[config.mk]
export PLATFORM = asap7
export DESIGN_NAME = spi_flash_target
export DESIGN_NICKNAME = d
export VERILOG_FILES = /design/src/rtl/spi_flash_target.sv
export SDC_FILE = /design/constraint.sdc
export NUM_CORES = 1
export LEC_CHECK = 0
export BUFFER_PORTS_ARGS = -buffer_cell BUFx3_ASAP7_75t_R
export CORE_AREA = 3 3 15.2 15.4
export CORNER = BC
export CTS_BUF_LIST = BUFx16f_ASAP7_75t_R
export CTS_CLUSTER_SIZE = 14
export DETAILED_ROUTE_END_ITERATION = 12
export DIE_AREA = 0 0 18.2 18.4
export HOLD_SLACK_MARGIN = 6.0
export PLACE_DENSITY = 0.69
export SYNTH_ARGS = -nofsm -noshare
export SYNTH_HDL_FRONTEND = slang
export SYNTH_SLANG_ARGS = --single-unit
[constraint.sdc]
# times in ps, capacitances in fF
create_clock -name clk_48mhz -period 780 [get_ports clk_48mhz]
set_input_delay 39 -clock clk_48mhz [delete_from_list [all_inputs] [get_ports clk_48mhz]]
set_output_delay 39 -clock clk_48mhz [all_outputs]
set_load 2 [all_outputs]
[src/rtl/spi_flash_target.sv]
// rtl/spi_flash_target.sv - SPI mode-0 serial NOR flash emulator (JEDEC ID, status, RPD, read).
// SPI pins are oversampled in the clk_48mhz domain; read data comes from an external byte memory.
module spi_flash_target #(
  parameter int          ADDR_W   = 24,
  parameter logic [23:0] JEDEC_ID = 24'hEF4016,
  parameter logic [7:0]  DEV_ID   = 8'h15
) (
  input  logic              clk_48mhz,
  input  logic              reset_n,
  input  logic              spi_cs,
  input  logic              spi_sck,
  input  logic              spi_mosi,
  output logic              spi_miso,
  output logic              spi_miso_oe,
  output logic              mem_rd,
  output logic [ADDR_W-1:0] mem_addr,
  input  logic [7:0]        mem_rdata,
  output logic              busy
);

  typedef enum logic [2:0] {IDLE, CMD, ADDR, DATA, ID, STATUS, RPD, IGNORE} state_t;

  logic cs_s1_q, cs_s2_q, cs_d_q;
  logic sck_s1_q, sck_s2_q, sck_d_q;
  logic mosi_s1_q, mosi_s2_q;

  state_t            state_q, state_d;
  logic [2:0]        bit_cnt_q, bit_cnt_d;
  logic [4:0]        addr_cnt_q, addr_cnt_d;
  logic [23:0]       rx_sr_q, rx_sr_d;
  logic [7:0]        tx_q, tx_d;
  logic [1:0]        byte_idx_q, byte_idx_d;
  logic              oe_q, oe_d;
  logic              mem_rd_q, mem_rd_d;
  logic              ld_q, ld_d;
  logic [ADDR_W-1:0] mem_addr_q, mem_addr_d;

  logic        sck_rise, sck_fall, cs_fall, cs_rise, byte_done;
  logic [23:0] rx_next;

  assign sck_rise  = sck_s2_q & ~sck_d_q;
  assign sck_fall  = ~sck_s2_q & sck_d_q;
  assign cs_fall   = ~cs_s2_q & cs_d_q;
  assign cs_rise   = cs_s2_q & ~cs_d_q;
  assign byte_done = sck_rise && (bit_cnt_q == 3'd7);
  assign rx_next   = {rx_sr_q[22:0], mosi_s2_q};

  always_ff @(posedge clk_48mhz or negedge reset_n) begin
    if (!reset_n) begin
      cs_s1_q    <= 1'b1;
      cs_s2_q    <= 1'b1;
      cs_d_q     <= 1'b1;
      sck_s1_q   <= 1'b0;
      sck_s2_q   <= 1'b0;
      sck_d_q    <= 1'b0;
      mosi_s1_q  <= 1'b0;
      mosi_s2_q  <= 1'b0;
      state_q    <= IDLE;
      bit_cnt_q  <= 3'd0;
      addr_cnt_q <= 5'd0;
      rx_sr_q    <= 24'd0;
      tx_q       <= 8'd0;
      byte_idx_q <= 2'd0;
      oe_q       <= 1'b0;
      mem_rd_q   <= 1'b0;
      ld_q       <= 1'b0;
      mem_addr_q <= '0;
    end else begin
      cs_s1_q    <= spi_cs;
      cs_s2_q    <= cs_s1_q;
      cs_d_q     <= cs_s2_q;
      sck_s1_q   <= spi_sck;
      sck_s2_q   <= sck_s1_q;
      sck_d_q    <= sck_s2_q;
      mosi_s1_q  <= spi_mosi;
      mosi_s2_q  <= mosi_s1_q;
      state_q    <= state_d;
      bit_cnt_q  <= bit_cnt_d;
      addr_cnt_q <= addr_cnt_d;
      rx_sr_q    <= rx_sr_d;
      tx_q       <= tx_d;
      byte_idx_q <= byte_idx_d;
      oe_q       <= oe_d;
      mem_rd_q   <= mem_rd_d;
      ld_q       <= ld_d;
      mem_addr_q <= mem_addr_d;
    end
  end

  always_comb begin
    state_d    = state_q;
    bit_cnt_d  = bit_cnt_q;
    addr_cnt_d = addr_cnt_q;
    rx_sr_d    = rx_sr_q;
    tx_d       = tx_q;
    byte_idx_d = byte_idx_q;
    mem_rd_d   = 1'b0;
    mem_addr_d = mem_addr_q;
    ld_d       = mem_rd_q & ~cs_rise;

    if (cs_rise) begin
      state_d    = IDLE;
      bit_cnt_d  = 3'd0;
      addr_cnt_d = 5'd0;
      tx_d       = 8'd0;
    end else begin
      if (sck_rise && state_q != IDLE) begin
        rx_sr_d   = rx_next;
        bit_cnt_d = bit_cnt_q + 3'd1;
      end
      // The fall that ends a byte must not shift: the freshly loaded MSB has to survive it.
      if (sck_fall && bit_cnt_q != 3'd0)
        tx_d = {tx_q[6:0], 1'b0};

      case (state_q)
        IDLE: begin
          if (cs_fall) begin
            state_d    = CMD;
            bit_cnt_d  = 3'd0;
            addr_cnt_d = 5'd0;
            tx_d       = 8'd0;
          end
        end
        CMD: begin
          if (byte_done) begin
            case (rx_next[7:0])
              8'h9F: begin state_d = ID;     tx_d = JEDEC_ID[23:16]; byte_idx_d = 2'd1; end
              8'h05: begin state_d = STATUS; tx_d = 8'h00; end
              8'hAB: begin state_d = RPD;    tx_d = 8'h00; byte_idx_d = 2'd0; end
              8'h03: begin state_d = ADDR;   addr_cnt_d = 5'd0; end
              default: state_d = IGNORE;
            endcase
          end
        end
        ADDR: begin
          if (sck_rise) begin
            addr_cnt_d = addr_cnt_q + 5'd1;
            if (addr_cnt_q == 5'd23) begin
              mem_addr_d = rx_next[ADDR_W-1:0];
              mem_rd_d   = 1'b1;
              tx_d       = 8'd0;
              state_d    = DATA;
            end
          end
        end
        DATA: begin
          if (ld_q)
            tx_d = mem_rdata;
          if (byte_done) begin
            mem_addr_d = mem_addr_q + {{(ADDR_W-1){1'b0}}, 1'b1};
            mem_rd_d   = 1'b1;
          end
        end
        ID: begin
          if (byte_done) begin
            case (byte_idx_q)
              2'd1:    tx_d = JEDEC_ID[15:8];
              2'd2:    tx_d = JEDEC_ID[7:0];
              default: tx_d = 8'h00;
            endcase
            if (byte_idx_q != 2'd3)
              byte_idx_d = byte_idx_q + 2'd1;
          end
        end
        STATUS: begin
          if (byte_done)
            tx_d = 8'h00;
        end
        RPD: begin
          // byte_idx counts the three dummy bytes, then parks at 3 while DEV_ID repeats.
          if (byte_done) begin
            if (byte_idx_q >= 2'd2) begin
              tx_d       = DEV_ID;
              byte_idx_d = 2'd3;
            end else begin
              byte_idx_d = byte_idx_q + 2'd1;
            end
          end
        end
        default: ;
      endcase
    end

    oe_d = (state_d inside {ID, STATUS, DATA}) || (state_d == RPD && byte_idx_d == 2'd3);
  end

  assign spi_miso    = oe_q & tx_q[7];
  assign spi_miso_oe = oe_q;
  assign mem_rd      = mem_rd_q;
  assign mem_addr    = mem_addr_q;
  assign busy        = (state_q != IDLE);

endmodule
==> results.md, run 1 <==
* Status: finished, final reports clean
* Net Sw Frac at 30.9%
* Yosys warnings at 1
* P_int at slightly below 300 uW
* Maximum number of pins on one net before global-route repair at 80
* Sw Pwr at 130 uW
* Flop-to-flop setup slack at 383 ps
* Clock skew at 3.05 ps
* Leak at 0.0383 uW
* Final setup viols at 0
* Pins over their slew limit at 0
* Fin. Hold Viols at 0
* # DRC at 0
* Gate Count Post-Synth at between 400 and 500
* CP peak stage delay at between 70 and 80 ps
* Worst hold path class: in2reg
* Tcrit/Tclk final at 50.9%
* Finished Cell Area at 76.2 um2
* WL final at between 1000 and 1500 um
* Combinational Power Share at 19.8%
* Vias per cell at 7.34
* M2 WL at 573 um
* Worst Path Class, Setup: reg2reg
* Share of layout cells above drive strength 1 at about a quarter
* Clk sinks at 79
* GRT Util Overall at 5.19%
* Routed wire per std cell at 2.13 um
* Synth cell types at 31
* Layout area overhead at 16.8%
* CTS clk-pin slew, worst paths at 9 ps
* Reg power frac at 39.6%
* Fillers at roughly 800
* Top cell type's share of synthesized area at 45.9%
* GP Congestion at 0.557
* TritonRoute pass-1 iters at 4
* Post-DP HPWL at 1020 um
* Root buffer cell: BUFx16f
* Reg2Reg Depth at 7
* Final min period at 397 ps
* Worst skew pair latency at approximately 38 ps
* Post-CTS Resized at 0
* Max layer used: M5
* Total gr overflow at 0
* Max Fclk at around 2500 MHz
* Seq cells post-synth at 79
* Clk pwr share at roughly two fifths
* Core Area at 148 um2
* Synthesized cell area at 65.2 um2
* Cell taking the most area after synthesis: DFFASRHQNx1
* Inserted Clock Buffers at 9
* Via count at between 4000 and 5000
* Vias in the first global route at ~4300
* Worst Setup Start Kind: register
* DR iter-0 viols at 157
* Slew @ Worst Pin at 204 ps
* CTS tree: built
* Worst hold stages at 2
* Placed inst area at 72.7 um2
* First-pass GRT wire length at 2260 um
* FF+latch area at about 30 um2
* Ys async rst share at 100%
* CP arrival at approximately 420 ps
* Max cap viols at 0
* Die W at 18.2 um
* M4 wire length at 150 um
* Worst vdd ir at 1.75 mV
* DIE AREA at 335 um2
* Multi-input logic area at 30.5 um2
* Final hold slack at 11.6 ps
* CP Cell Sequence: NOR2x1 > AND4x1 > AO32x1 > NAND2x1 > INVx1 > OA211x2 > AOI21x1
* CP max-delay cell: NAND2x1
* Nets at 588
* PortBufs at 40
* Starting Density at 44.2%
* Die H at 18.4 um
* Pwr/cell area at 5530 nW/um2
* Data required time of the critical path at 802 ps
* Ys flop type: DFFASRHQNx1
* Post-CTS Setup Bufs at 0
* H-tree depth at 3
* RSZ-0062 raised after global routing: no
* Register area share after synthesis at between 40% and 50%
* Max Root-Sink Buffers at 2
* Area contributors post-synth: DFFASRHQNx1 (46%), OA21x2 (5.9%), AO21x1 (5.0%), AO32x1 (4.3%), INVx1 (4.2%)
* WL M3 at ~660 um
* Ant diodes at 0
* TNS Setup at 0 ps
* I/O pin count at between 40 and 50
* Max_slew headroom at 36.4%
* ANT nets after route at 0
* Crit Path Max Fanout at 26
* Crit end category: register
* Syn avg cell area at 0.139 um2
* Row count at 45
* Cts hold-fix bufs at 3
==> logic make-up (layout without fill, tap and decap cells) <==
logic type | count (synthesis) | after routing | synth area share, %
compound gates | 153 | 153 | 25.6
flops | 79 | 79 | 45.9
other cells | 1 | 79 | 0.0671
simple gates | 148 | 148 | 21.1
buf+inv | 89 | 120 | 7.29
==> power by group through the flow <==
stage / clock network [uW] / registers [uW] / logic [uW]
after floorplan: 0 / 163 / 72.7
after global placement: 0 / 168 / 81.6
after detailed placement: 0 / 168 / 82.5
after CTS: 173 / 166 / 83.2
after global routing: 177 / 168 / 87.9
final: 171 / 167 / 83.4
==> registers in the layout (all words and copies together), names as in the netlist <==
signal / count
addr_cnt_q: 5
bit_cnt_q: 3
byte_idx_q: 2
cs_d_q: 1
cs_s1_q: 1
cs_s2_q: 1
ld_q: 1
mem_addr: 24
mem_rd: 1
mosi_s1_q: 1
mosi_s2_q: 1
rx_sr_q: 23
sck_d_q: 1
sck_s1_q: 1
sck_s2_q: 1
spi_miso_oe: 1
state_q: 3
tx_q: 8
==> final timing paths <==
path | start | end
worst min-delay path | spi_mosi | mosi_s1_q
worst max-delay path | bit_cnt_q[1] | mem_addr[0]
min in group asynchronous | reset_n | tx_q[6]
worst max register to register | bit_cnt_q[1] | mem_addr[0]
worst min register to register | cs_s1_q | cs_s2_q
max in group asynchronous | reset_n | cs_s2_q
==> routing by layer <==
| metal | vias to the layer above | global-route usage (%) |
|---|---|---|
| M2 | 2738 | 12.9 |
| M5 | 0 | 1.79 |
| M4 | 40 | 1.31 |
| M3 | 338 | 9.36 |
| M7 | - | 0 |
| M1 | 1794 | - |
| M6 | 0 | 0 |
==> synth_stat cells, types with 7 or more instances <==
cell and number:
NOR2x1 17, NAND2x1 29, OR5x1 7, BUFx2 26, DFFASRHQNx1 79, AOI21x1 20, AO32x1 24, OA21x2 38
AO21x1 37, OAI21x1 13, OR4x1 10, OR3x1 25, INVx1 62, AND2x2 25, AND3x1 16
==> cell type report <==
type / instances / area share [%]
multi-input combinational: 301 / 40.0
sequential: 79 / 39.3
timing repair buffer: 43 / 4.88
tie: 79 / 4.54
clock buffer: 9 / 3.79
inverter: 62 / 3.56
tap: 90 / 3.44
clock inverter: 6 / 0.478
==> stage by stage <==
stage | power (uW) | setup WS (ps) | instances | utilization, %
final | 421 | 383 | 669 | 51.6
after global routing | 434 | 369 | 669 | 51.6
after CTS | 422 | 384 | 669 | 51.6
after detailed placement | 251 | 389 | 651 | 49.3
after global placement | 249 | 397 | 651 | 49.3
after floorplan | 236 | 494 | 548 | -
==> layout by cell type, fill, tap and decap left out, types with 24 or more instances in the layout <==
master / n
NAND2x1: 29
AND2x2: 25
OA21x2: 38
TIEHIx1: 79
BUFx3: 40
OR3x1: 25
AO32x1: 24
DFFASRHQNx1: 79
AO21x1: 37
INVx1: 62
==> critical path, delay by kind of cell, from the launching register on <==
| family | cells | cell delay (ps) |
|---|---|---|
| AOI/OAI and AO/OA | 3 | 113 |
| buffers and inverters | 1 | 77 |
| DFF | 1 | 59 |
| and+or+nand+nor | 3 | 127 |
Note: power is estimated with default switching activity, not from simulation.
==> run 2, diff against run 1 <==
PLACE_DENSITY = 0.71   (was 0.69)
clock period = 330 ps   (was 780 ps; I/O delays follow)
==> run 2 against run 1 <==
- sequential cell count unchanged
- count of clock-buffer cells in the layout unchanged
- cell area is 2.1% higher
- routed wire length down 0.77%
- critical endpoint is now mem_addr[23]
- utilization grew 1.1 points
- sequential share of layout area decreased by 0.80 points
- die area did not move
- clock power is 130% higher
==> results.md, run 2 (same netlist as run 1, synthesis figures left out) <==
* Worst Setup Start Kind: register
* Nets at 609
* Max Root-Sink Buffers at 2
* First-pass GRT wire length at approximately 2200 um
* CTS clk-pin slew, worst paths at 8 ps
* Inserted Clock Buffers at 9
* Final hold slack at 8.52 ps
* Tcrit/Tclk final at between 90% and 100%
* Core Util, Final at 52.7%
* Crit end category: register
* Max layer used: M5
* Cell family with most CP delay: simple AND/OR/NAND/NOR gates
* WL M3 at a little over 700 um
* Die W at 18.2 um
* Core Area at 148 um2
* Data required time of the critical path at between 300 and 400 ps
* Max_slew headroom at 57.1%
* Finished Cell Area at around 80 um2
* DR iter-0 viols at 181
* Row count at 45
* Worst hold path class: in2async
* Vias per cell at about 7.2
* Root buffer cell: BUFx16f
* Leak at 0.0397 uW
* Flop-to-flop setup slack at 27 ps
* CP arrival at 325 ps
* Total gr overflow at 0
* Pwr/cell area at 12700 nW/um2
* Vias in the first global route at 4452
* Pins over their slew limit at 0
* CP Cell Sequence: OR5x1 > OR5x1 > OR4x1 > BUFx3 > OR3x1 > OR3x1 > OAI21x1 > AO32x1
* Via count at approximately 5000
* TNS Setup at 0 ps
* Fin. Hold Viols at 0
* ANT nets after route at 0
* Clock skew at 2.84 ps
* Slew @ Worst Pin at 137 ps
* # DRC at 0
* RSZ-0062 raised after global routing: no
* M2 WL at 537 um
* Post-route setup slack at between 20 and 30 ps
* Post-DP HPWL at roughly 1000 um
* DIE AREA at approximately 330 um2
* H-tree depth at 3
* Die H at 18.4 um
* RR Endpoint: mem_addr[23]
* Pre-CTS setup slack at around 34 ps
* Max cap viols at 0
* Status: finished, final reports clean
* Reg2Reg Depth at 8
* Routed wire per std cell at 2.05 um
* M4 wire length at 123 um
* GP Congestion at 0.545
* Worst vdd ir at 3.72 mV
* Worst r2r src: mem_addr[0]
* Layout area overhead at 19.2%
* Max Fclk at 3300 MHz
* CP max-delay cell: DFFASRHQNx1
* Ant diodes at 0
* WL final at ~1400 um
* Final min period at 303 ps
* CP peak stage delay at approximately 54 ps
* Starting Density at 44.2%
* Share of layout cells above drive strength 1 at 25.5%
* Crit. Startpoint: mem_addr[0]
* I/O pin count at 41
* Most frequent cells in the layout: DFFASRHQNx1 (79), TIEHIx1 (79), INVx1 (66)
* Final setup viols at 0
* Max reg flops at 24
* Clk sinks at 79
* PortBufs at 40
* TritonRoute pass-1 iters at 4
* Buf+Inv Stages, Crit Path at 1
* CTS tree: built
* Post-CTS Setup Bufs at 0
* Placed inst area at approximately 73 um2
* Crit Path Max Fanout at 10
* GRT Util Overall at under 10%
* Worst skew pair latency at 38 ps
* Worst Path Class, Setup: reg2reg
* Maximum number of pins on one net before global-route repair at 55
-- run 2: per-layer routing --
metal	GRT usage, %	up-vias
M2	11.6	2749
M5	1.87	0
M6	0	0
M3	10.1	353
M1	-	1836
M4	1.02	38
M7	0	-
-- run 2: report_power, final --
part	internal, uW	total, uW	switching [uW]
registers	337	392	55.1
logic	101	200	99.1
clock network	251	397	146
-- run 2: stage by stage --
stage	power [uW]	cells
floorplan	558	548
global placement	587	659
detailed placement	591	659
CTS	993	689
global route	1020	690
finish	989	690
-- run 2: timing repair --
| action | CTS | global route |
|---|---|---|
| endpoints found under the setup margin | 0 | 0 |
| gates resized for setup | 0 | 0 |
| hold endpoints to repair | 47 | 1 |
| hold buffers | 15 | 1 |
-- run 2: cell type report --
type,instances,area (um2)
tie cells,79,3.46
repair buffers,64,5.37
clock buffers,9,2.89
well taps,90,2.62
clock inverters,6,0.292
multi-input cells,301,30.5
flip-flops and latches,79,29.9
inverters,62,2.71
fillers,752,69.9
-- run 2: worst register-to-register path, delay by kind of cell (launching register included) --
family / cells / stage delay, ps
AO/OA/AOI/OAI: 2 / 25
buffers and inverters: 1 / 23
flip-flops: 1 / 54
AND/OR/NAND/NOR: 5 / 185
-- run 2: worst max path at each step --
stage / to / slack, ps / depth (start not counted)
detailed placement: mem_addr[23] / 34 / 8
finish: mem_addr[23] / 27 / 8
global placement: mem_addr[23] / 36 / 8
global route: mem_addr[23] / 24 / 8
CTS: mem_addr[23] / 32 / 8
floorplan: mem_addr[18] / 44 / 8
==> run 3, diff against run 2 <==
CELL_PAD_IN_SITES_DETAIL_PLACEMENT = 1   (was unset)
CELL_PAD_IN_SITES_GLOBAL_PLACEMENT = 2   (was unset)
CORE_AREA = 3 3 15.3 15.5   (was 3 3 15.2 15.4)
DIE_AREA = 0 0 18.3 18.5   (was 0 0 18.2 18.4)
PLACE_DENSITY = 0.91   (was 0.71)
SLEW_MARGIN = 20   (was unset)
clock period = 390 ps   (was 330 ps; I/O delays follow)
==> run 3 against run 2 <==
- setup slack better by 33 ps
- clock skew grew 0.35 ps
- first-iteration DRC count grew 2.2%
- combinational power decreased by 15%
- die area is 1.1% higher
- count of clock-buffer cells in the layout stayed put
- cell area fell by 0.69%
- worst hold slack worse by 3.1 ps
- global-route usage rose by 0.41 points
- power is 14% lower
- cell count decreased by 1.0%
- critical path depth decreased by 1
==> results.md, run 3 (same netlist as run 1, synthesis figures left out) <==
* M2 WL at 619 um
* ANT nets after route at 0
* CP Cell Sequence: OR5x1 > OR5x1 > OR4x1 > OR5x1 > OR4x1 > OAI21x1 > AO21x1
* GP Congestion at 0.532
* Slew @ Worst Pin at 300 ps
* Cell family with most CP delay: simple AND/OR/NAND/NOR gates
* Worst skew pair latency at between 30 and 40 ps
* Core Area at 149 um2
* Worst vdd ir at 2.90 mV
* Tcrit/Tclk final at 84.6%
* Fillers at 1010
* Starting Density at 43.8%
* Via count at around 5000
* Layout area overhead at 18.4%
* PortBufs at 40
* CP peak stage delay at approximately 56 ps
* Root buffer cell: BUFx16f
* Reg power frac at between 30 and 40%
* DR iter-0 viols at ~190
* Final min period at 330 ps
* Share of layout cells above drive strength 1 at 25.0%
* Combinational Power Share at 20.1%
* Nets at 601
* RR Endpoint: mem_addr[20]
* Worst Setup EP: mem_addr[20]
* Data required time of the critical path at 413 ps
* Net Sw Frac at 31.1%
* Max_slew headroom at under 10%
* CTS tree: built
* Die W at 18.3 um
* CP max-delay cell: OR4x1
* Core Util, Final at 51.8%
* Worst Path Class, Setup: reg2reg
* Crit Path Max Fanout at 12
* CTS clk-pin slew, worst paths at 9 ps
* Ant diodes at 0
* CP dominant cell by count: OR5x1
* Worst path depth at 7
* Power Total at around 850 uW
* First-pass GRT wire length at ~2400 um
* I/O pin count at 41
* Max cap viols at 0
* Max Root-Sink Buffers at 2
* Buf+Inv Stages, Crit Path at 0
* Vias in the first global route at 4699
* Post-CTS Resized at 0
* Crit. Startpoint: mem_addr[0]
* Worst Setup Start Kind: register
* Crit end category: register
* TNS Setup at 0 ps
* Pre-CTS setup slack at 66.5 ps
* Pins over their slew limit at 0
* Row count at 45
* Max reg flops at 24
* Total gr overflow at 0
* Inserted Clock Buffers at 9
* Maximum number of pins on one net before global-route repair at 80
* CP arrival at 353 ps
* GRT Util Overall at under 10%
* Final setup viols at 0
* Status: finished, final reports clean
* Flop-to-flop setup slack at ~60 ps
* TritonRoute pass-1 iters at 4
* Clk sinks at 79
* Routed wire per std cell at 2.25 um
* Post-route setup slack at ~60 ps
* Finished Cell Area at 77.2 um2
* Clk pwr share at 40.8%
* WL final at 1540 um
* Vias per cell at 7.27
* M4 wire length at 121 um
* Sw Pwr at 264 uW
* Reg2Reg Depth at 7
* DIE AREA at around 340 um2
* P_int at 585 uW
* Max Fclk at 3030 MHz
* # DRC at 0
* Placed inst area at about 73 um2
* Post-DP HPWL at 1090 um
* WL M3 at 766 um
* Most frequent cells in the layout: DFFASRHQNx1 (79), TIEHIx1 (79), INVx1 (64)
* Fin. Hold Viols at 0
* Worst hold path class: in2async
* Die H at 18.5 um
* Worst r2r src: mem_addr[0]
* RSZ-0062 raised after global routing: no
* Clock skew at 3.19 ps
* Leak at 0.0392 uW
* H-tree depth at 3
* Pwr/cell area at roughly 11000 nW/um2
## run 3: cell types whose count changed in the layout (fill, tap and decap cells not counted), sizes merged
cell,previous run,this run
BUF,73,65
INV,68,69
## run 3: how the worst min path moves through the flow
stage,to,slack (ps),cells after the start
detailed placement,sck_s1_q,20,1
CTS,tx_q[7],7,3
floorplan,cs_d_q,-6,0
finish,byte_idx_q[0],5,2
global placement,sck_s1_q,20,1
global route,tx_q[7],8,3
## run 3: layout make-up
cell class                      count  area [um2]  share of cell area [%]
Multi-Input combinational cell    301        30.5                    39.5
Sequential cell                    79        29.9                    38.8
Timing Repair Buffer               56        4.71                    6.10
Tie cell                           79        3.46                    4.48
Clock buffer                        9        2.89                    3.74
Inverter                           62        2.71                    3.51
Tap cell                           90        2.62                    3.40
Clock inverter                      7       0.408                   0.529
## run 3: layer usage
layer  up-vias  global-route usage (%)  share of wire, %
M2        2844                    12.5                40
M6           0                       0                 0
M3         266                    11.1                50
M7           -                       0                 0
M1        1821                       -                 -
M4          32                    1.48               7.9
M5           0                    1.40               2.1
## run 3: timing repair
action,in CTS,in global routing
setup endpoints to repair,0,0
hold buffers,12,1
endpoints found under the hold margin,6,5
setup buffers,0,0
## run 3: power groups by stage
| stage | Combinational [uW] | Clock, uW | Sequential [uW] |
|---|---|---|---|
| 2_1_floorplan | 145 | 0 | 326 |
| 3_3_place_gp | 163 | 0 | 335 |
| 3_5_place_dp | 166 | 0 | 336 |
| 4_1_cts | 170 | 348 | 332 |
| 5_1_grt | 179 | 359 | 335 |
| 6_report | 170 | 346 | 332 |
## run 3: worst register-to-register path, stage by stage, from the launching register on
cell and delay (ps):
DFFASRHQNx1 55, OR5x1 49, OR5x1 50, OR4x1 57, OR5x1 49, OR4x1 32
OAI21x1 7, AO21x1 17
## run 3: stage by stage
step           std cells  hold slack, ps
6_report             683            5.39
5_1_grt              683            7.82
4_1_cts              682            6.77
3_5_place_dp         654            19.8
3_3_place_gp         654            19.8
2_1_floorplan        548           -6.29
